<file path="src/rtl/aes_pipe_arbiter.sv">
// aes_pipe_arbiter: round-robin front end sharing a fixed-latency AES pipe between two
// requesters, with credit-guarded per-channel result FIFOs fed by a tag delay line.
module aes_pipe_arbiter #(
    parameter int LENGTH     = 128,
    parameter int PIPE_LAT   = 12,
    parameter int FIFO_DEPTH = 4
) (
    input  logic              clk,
    input  logic              rst,
    input  logic              in0_valid,
    input  logic              in1_valid,
    output logic              in0_ready,
    output logic              in1_ready,
    input  logic [LENGTH-1:0] in0_text,
    input  logic [LENGTH-1:0] in1_text,
    input  logic [LENGTH-1:0] in0_key,
    input  logic [LENGTH-1:0] in1_key,
    output logic              out0_valid,
    output logic              out1_valid,
    input  logic              out0_ready,
    input  logic              out1_ready,
    output logic [LENGTH-1:0] out0_data,
    output logic [LENGTH-1:0] out1_data,
    output logic              pipe_vld,
    output logic [LENGTH-1:0] pipe_text,
    output logic [LENGTH-1:0] pipe_key,
    input  logic [LENGTH-1:0] pipe_ct,
    output logic              busy
);
    localparam int CW = $clog2(FIFO_DEPTH + 1);
    localparam int PW = $clog2(FIFO_DEPTH);
    localparam logic [CW-1:0] FULL = CW'(FIFO_DEPTH);

    logic [1:0]          in_valid, out_ready, elig, grant, push, pop;
    logic [CW-1:0]       cnt_q [2];
    logic [CW-1:0]       cnt_d [2];
    logic [CW-1:0]       fcnt_q [2];
    logic [CW-1:0]       fcnt_d [2];
    logic [PW-1:0]       wp_q [2];
    logic [PW-1:0]       rp_q [2];
    logic [LENGTH-1:0]   mem_q [2][FIFO_DEPTH];
    logic [PIPE_LAT-1:0] tv_q, tc_q;
    logic                last_q, last_d, pipe_vld_q, pipe_ch_q;
    logic [LENGTH-1:0]   pipe_text_q, pipe_text_d, pipe_key_q, pipe_key_d;

    assign in_valid  = {in1_valid, in0_valid};
    assign out_ready = {out1_ready, out0_ready};

    always_comb begin
        for (int i = 0; i < 2; i++) begin
            elig[i] = in_valid[i] && (cnt_q[i] < FULL);
            push[i] = tv_q[PIPE_LAT-1] && (tc_q[PIPE_LAT-1] == i[0]);
            pop[i]  = out_ready[i] && (fcnt_q[i] != '0);
        end
        grant[0] = elig[0] && (!elig[1] || last_q);
        grant[1] = elig[1] && (!elig[0] || !last_q);
        for (int i = 0; i < 2; i++) begin
            cnt_d[i]  = cnt_q[i] + CW'(grant[i]) - CW'(pop[i]);
            fcnt_d[i] = fcnt_q[i] + CW'(push[i]) - CW'(pop[i]);
        end
        last_d      = (|grant) ? grant[1] : last_q;
        pipe_text_d = grant[1] ? in1_text : grant[0] ? in0_text : pipe_text_q;
        pipe_key_d  = grant[1] ? in1_key : grant[0] ? in0_key : pipe_key_q;
    end

    // The tag line is fed from the issue register so its head lines up with pipe_ct.
    always_ff @(posedge clk or posedge rst) begin
        if (rst) begin
            for (int i = 0; i < 2; i++) begin
                cnt_q[i]  <= '0;
                fcnt_q[i] <= '0;
                wp_q[i]   <= '0;
                rp_q[i]   <= '0;
            end
            tv_q        <= '0;
            tc_q        <= '0;
            last_q      <= 1'b1;
            pipe_vld_q  <= 1'b0;
            pipe_ch_q   <= 1'b0;
            pipe_text_q <= '0;
            pipe_key_q  <= '0;
        end else begin
            for (int i = 0; i < 2; i++) begin
                cnt_q[i]  <= cnt_d[i];
                fcnt_q[i] <= fcnt_d[i];
                wp_q[i]   <= wp_q[i] + PW'(push[i]);
                rp_q[i]   <= rp_q[i] + PW'(pop[i]);
            end
            tv_q        <= {tv_q[PIPE_LAT-2:0], pipe_vld_q};
            tc_q        <= {tc_q[PIPE_LAT-2:0], pipe_ch_q};
            last_q      <= last_d;
            pipe_vld_q  <= |grant;
            pipe_ch_q   <= grant[1];
            pipe_text_q <= pipe_text_d;
            pipe_key_q  <= pipe_key_d;
        end
    end

    always_ff @(posedge clk) begin
        for (int i = 0; i < 2; i++)
            if (push[i]) mem_q[i][wp_q[i]] <= pipe_ct;
    end

    assign in0_ready  = grant[0];
    assign in1_ready  = grant[1];
    assign out0_valid = fcnt_q[0] != '0;
    assign out1_valid = fcnt_q[1] != '0;
    assign out0_data  = mem_q[0][rp_q[0]];
    assign out1_data  = mem_q[1][rp_q[1]];
    assign pipe_vld   = pipe_vld_q;
    assign pipe_text  = pipe_text_q;
    assign pipe_key   = pipe_key_q;
    assign busy       = pipe_vld_q || (|tv_q) || out0_valid || out1_valid;
endmodule

</file>
<file path="config.mk">
export PLATFORM = asap7
export DESIGN_NAME = aes_pipe_arbiter
export DESIGN_NICKNAME = d
export VERILOG_FILES = /design/src/rtl/aes_pipe_arbiter.sv
export SDC_FILE = /design/constraint.sdc
export NUM_CORES = 1
export LEC_CHECK = 0
export BUFFER_PORTS_ARGS = -buffer_cell BUFx2_ASAP7_75t_R
export CAP_MARGIN = 20
export CORE_MARGIN = 2
export CORE_UTILIZATION = 45
export CORNER = TC
export DETAILED_ROUTE_END_ITERATION = 12
export PLACE_DENSITY = 0.74
export SKIP_CTS_REPAIR_TIMING = 1
export SLEW_MARGIN = 20
export SYNTH_ARGS = -nofsm -noshare
export SYNTH_HDL_FRONTEND = slang
export SYNTH_SLANG_ARGS = --single-unit
</file>
<file path="constraint.sdc">
# times in ps, capacitances in fF
create_clock -name clk -period 2340 [get_ports clk]
set_input_delay 351 -clock clk [delete_from_list [all_inputs] [get_ports clk]]
set_output_delay 351 -clock clk [all_outputs]
set_load 1 [all_outputs]
</file>
======== Word-level counts from Yosys, hierarchy flattened ========
Memory sizes are Yosys's and may differ from the RTL's.
Cells that the tools add are included.
storage, ports and cells
  register bits after elaboration ......... 303
  RAM bits ................................ 1024
  input bits .............................. 646
  output and inout port bits .............. 518
  word-level logic and storage cells ...... 86
  memories ................................ 1
cells by class
  add/sub/neg operators ................... 12
  order comparisons ....................... 8
  mux-type cells .......................... 21
  bitwise logic cells ..................... 5
  reduce and logical (&&, ||, !) cells .... 24
memories
  memory  depth  width  rd ports  clocked after memory_dff  wr ports  line  text
  mem_q   2      512    2         0                         1         41    logic [LENGTH-1:0] mem_q [2][FIFO_DEPTH];
operator list
  cell                  number
  $mux W512             4
  $mux W128             10
  $bmux W128 S2         2
  $demux W128 S2        2
  $reduce_or A512 Y1    1
  $add A3 B1 Y3         4
  $ge A3 B3 Y1 const B  4
  $not A2 Y3            4
  $reduce_or A12 Y1     1
  $sub A3 B1 Y3         4
  $logic_and A1 B1 Y1   10
  $add A2 B1 Y2         4
  $lt A3 B1 Y1 const B  2
  $lt A3 B3 Y1 const B  2
  $reduce_bool A3 Y1    2
  $logic_or A1 B1 Y1    5
  $logic_not A1 Y1      3
  $mux W1               3
  $reduce_bool A2 Y1    1
  $reduce_or A2 Y1      1
  $not A1 Y1            1

======== Longest topological paths before layout ========
  depth in word-level cells ............... 8
  mapped depth ............................ 9
  gate-level depth less buffers ........... 7

======== Least setup slack after synthesis ========
Ideal clock, no wire load.
  kind .................................... in2out
  start point ............................. input port in0_valid
  end point ............................... output port in1_ready
  data arrival time ....................... 462.3 ps
  required time ........................... 1989.0 ps
  setup slack ............................. 1526.7 ps
  stages on the path ...................... 5
  buffers on the path ..................... 2
  cell sequence ........................... NAND2x1 > OR2x2 > AND2x4 > BUFx3 > BUFx3
on the way
  word-level cells in the longest chain between the ends .. 4
ends and longest elaborated chain
  element              line  text
  from (decl)          10    input logic in0_valid,
  $logic_and A1 B1 Y1  51    elig[i] = in_valid[i] && (cnt_q[i] < FULL);
  $logic_not A1 Y1     56    grant[1] = elig[1] && (!elig[0] || !last_q);
  $logic_or A1 B1 Y1   56
  $logic_and A1 B1 Y1  56
  to (decl)            13    output logic in1_ready,
No other way between the ends.

======== Final worst setup path ========
  start point ............................. register rp_q[2] (netlist name)
  end point ............................... output port out0_data[72]
on the way
  word-level cells in the longest chain between the ends .. 4
ends and longest elaborated chain
  element                                        line  text
  from (decl)                                    40    logic [PW-1:0] rp_q [2];
  from (signal, indexed assignment)              87    rp_q[i] <= rp_q[i] + PW'(pop[i]);
  $not A2 Y3 (implied by the code)               108   assign out0_data = mem_q[0][rp_q[0]];
  $bmux W128 S2                                  108
  $mux W128 (implied by the code) (2 in series)  108
  to (decl)                                      22    output logic [LENGTH-1:0] out0_data,
No other way between the ends. The select of a mux whose other input is x is not followed.

==> flow_summary_export.csv <==
group,metric,value,unit
run_status,status,"finished, final reports clean",
die,num_rows,160,
setup_path,cp_max_fo,70,
pwr,p_seq_share,38.6,%
global_routing,grt_usage,12.7,%
synthesis,yosysUniqueCellTypes,32,
pwr,swShare,34.0,%
detailed_routing,drtIter0Drc,1738,
setup_path,cp-start-kind,"flop",
timing,fin_crit_sh,42.5,%
clocking,clk_latency,98,ps
setup_path,crit_top_cell,"BUFx24",
synthesis,yosysTopAreaCellShare,35.3,%
clocking,cts_made_buffers,73,
cells_and_area,area_growth,13.7,%
synthesis,syn_inst,6015,
timing,max_slew.worst_pin.slew,310,ps
synthesis,ys_ff_latch,1327,
pwr,ir_drop,1960,uV
timing,finalCriticalPeriod,994,ps
detailed_routing,vias_per_cell,7.93,
detailed_routing,num_vias,60300,
die,chipWidth,47.4,um
pwr,p_leak,776,nW
setup_path,max_stage_delay,86,ps
setup_path,crit_chain,"BUFx10 > BUFx24 > BUFx24 > BUFx3 > OA211x2 > AO21x1 > BUFx2",
cells_and_area,fin_nets,7802,
setup_path,critPathKind,"flop to output pin",
cells_and_area,fill_cells,9041,
timing,slew_viol_final,0,
cells_and_area,drive_gt1_share,30.6,%
global_routing,grt_max_degree,165,
cells_and_area,final_common_cell,"AO21x1",
synthesis,synth_area_per_cell,0.141,um^2
placement,globalplace.congestion,0.830,
hold_path,hp-class,"flop to flop",
timing,finalSetupViolations,0,
clocking,root_buffer,"BUFx16f",
die,io_pins,1164,
clocking,htreeDepth,3,
die,die_y,47.4,um
run,cap_viol_max_count,0,
detailed_routing,drc_errors,0,
die,initial_core_util,45.2,%
setup_path,cp.arrival,643,ps
timing,max_clock_freq,1.01,GHz
global_routing,grt_pass1_wl,35.0,mm
clocking,numClockSinks,1327,
timing,slew_headroom,3.08,%
global_routing,grt_pass1_vias,52800,
detailed_routing,wirelength,25.0,mm
timing,finalHoldViolCount,0,
synthesis,yosysWarningCount,1,
setup_path,crit_family,"buffers and inverters",
synthesis,synth_area,846,um^2
setup_path,crit_path_end_kind,"output pin",
global_routing,grt_overflow,0,
clocking,clock_path_buffers,3,
setup_path,crit_buf_inv,5,
pwr,switchingPower,1.23,mW
placement,dp_hpwl,18.6,mm
setup_path,cp_data_required_time,1989,ps
cells_and_area,mostFrequentLayoutCells,"AO21x1, BUFx2, NOR2x1",
timing,fin_skew,10.7,ps
cells_and_area,diodes,0,
synthesis,ys_seq_area_share,48.9,%
synthesis,yosysTopAreaCell,"DFFHQNx1",
die,core_area,1870,um^2
pwr,powerDensity,3760,nW/um^2
synthesis,netlist_top_cells_area,"DFFHQNx1, DFFASRHQNx1, AO21x1, NOR2x1, AO222x2",
die,die-area,2240,um^2
clocking,tritoncts,"built",
clocking,path_clk_slew,17,ps
detailed_routing,ant_nets,0,
detailed_routing,first_pass_iters,5,
timing,rsz0062_at_grt,"no",
setup_path,crit_slowest_cell,"BUFx3",
pwr,comb_power_share,44.6,%
pwr,p_int,2.39,mW
timing,setup_tns,0,ps
pwr,pwr-share-clk,16.8,%
pwr,total_power,3.62,mW
detailed_routing,wl_per_cell,3.29,um
placement,port_buffers,1163,
==> Yosys cell counts <==
cell / instances
AO21x2: 20
OR2x2: 257
AO222x2: 256
AND2x2: 7
INVx1: 550
OA21x2: 1
XNOR2x2: 17
OR3x2: 1
BUFx3: 73
OR5x1: 1
AO21x1: 1262
OA211x2: 256
AND2x4: 1
FAx1: 4
XOR2x2: 5
AOI21x1: 2
NOR2x1: 1026
BUFx12f: 37
BUFx6f: 69
TIEHIx1: 1
NOR2x2: 3
DFFHQNx1: 1024
BUFx2: 298
AND4x1: 4
INVx2: 1
AND3x1: 6
NAND3x1: 2
NAND2x1: 262
DFFASRHQNx1: 303
OAI21x1: 256
BUFx4f: 7
OR4x1: 3
==> stage by stage <==
| stage | util [%] | cell area [um^2] | worst slack, ps | hold slack (ps) | cells |
|---|---|---|---|---|---|
| floorplan | - | 859 | 840 | 46.6 | 6317 |
| global route | 51.4 | 962 | 1338 | 39.9 | 7608 |
| global placement | 48.9 | 914 | 1463 | 46.9 | 7461 |
| CTS | 51.1 | 955 | 1422 | 40.9 | 7591 |
| finish | 51.4 | 962 | 1346 | 38.8 | 7608 |
| detailed placement | 48.9 | 914 | 1462 | 47.2 | 7461 |
==> layer usage <==
layer / track usage, % / vias up / wire length [um] / share of wire [%]
M2: 23.9 / 32700 / 7610 / 30
M4: 6.14 / 967 / 3330 / 13
M1: - / 22100 / - / -
M6: 0 / 8 / 5 / 0.020
M5: 5.89 / 20 / 1900 / 7.6
M7: 0.118 / - / 30 / 0.12
M3: 26.5 / 4486 / 12100 / 48
==> cell families (layout without fill, tap and decap cells) <==
logic type | Yosys count | count (layout) | share of synthesized area [%]
XOR/XNOR | 22 | 22 | 0.417
buffers and inverters | 1035 | 1925 | 8.61
other | 1 | 303 | 0.00517
AND/OR/NAND/NOR | 1573 | 1573 | 16.3
adder cells (fa/ha/maj) | 4 | 4 | 0.0965
AO/OA/AOI/OAI | 2053 | 2053 | 25.7
flip-flops | 1327 | 1327 | 48.9
==> flip-flops by register name (all words and copies together) (netlist names) <==
signal	flops
cnt_q	6
fcnt_q	6
last_q	1
mem_q	1024
pipe_ch_q	1
pipe_key	128
pipe_text	128
pipe_vld	1
rp_q	4
tc_q	12
tv_q	12
wp_q	4
==> worst reg2reg max path: stages, from the launching register on <==
cell	delay, ps
DFFASRHQNx1	77
INVx2	27
AND4x1	75
BUFx3	70
BUFx3	118
BUFx3	117
NOR2x1	64
AO21x1	27
==> path summary, 6_finish.rpt <==
kind / cells past startpoint / endpoint / start / slack (ps)
worst max-delay path: 7 / out0_data[72] / rp_q[2]$_DFF_PP0_ / 1346
worst min-delay path: 1 / tc_q[8]$_DFF_PP0_ / tc_q[7]$_DFF_PP0_ / 39
worst max register to register: 7 / mem_q[0][455]$_DFFE_PP_ / tv_q[11]$_DFF_PP0_ / 1755
worst min register to register: 1 / tc_q[8]$_DFF_PP0_ / tc_q[7]$_DFF_PP0_ / 39
max in group asynchronous: 6 / pipe_key[111]$_DFFE_PP0P_ / rst / 1619
min in group asynchronous: 2 / pipe_text[95]$_DFFE_PP0P_ / rst / 273
==> power by group through the flow <==
stage,Clock (mW),Sequential (mW),Combinational (mW)
floorplan,0,1.40,1.24
global placement,0,1.41,1.59
detailed placement,0,1.42,1.60
CTS,0.611,1.40,1.61
global route,0.631,1.41,1.69
finish,0.608,1.39,1.62
==> layout make-up <==
| cell class | count | area [um^2] | area share, % |
|---|---|---|---|
| well taps | 401 | 11.7 | 1.22 |
| tie cells | 303 | 13.3 | 1.38 |
| clock inverters | 22 | 3.50 | 0.364 |
| multi-input cells | 3652 | 360 | 37.4 |
| flip-flops and latches | 1327 | 413 | 43.0 |
| repair buffers | 1244 | 98.3 | 10.2 |
| inverters | 551 | 24.3 | 2.53 |
| clock buffers | 108 | 37.6 | 3.91 |
Note: power is estimated with default switching activity, not from simulation.
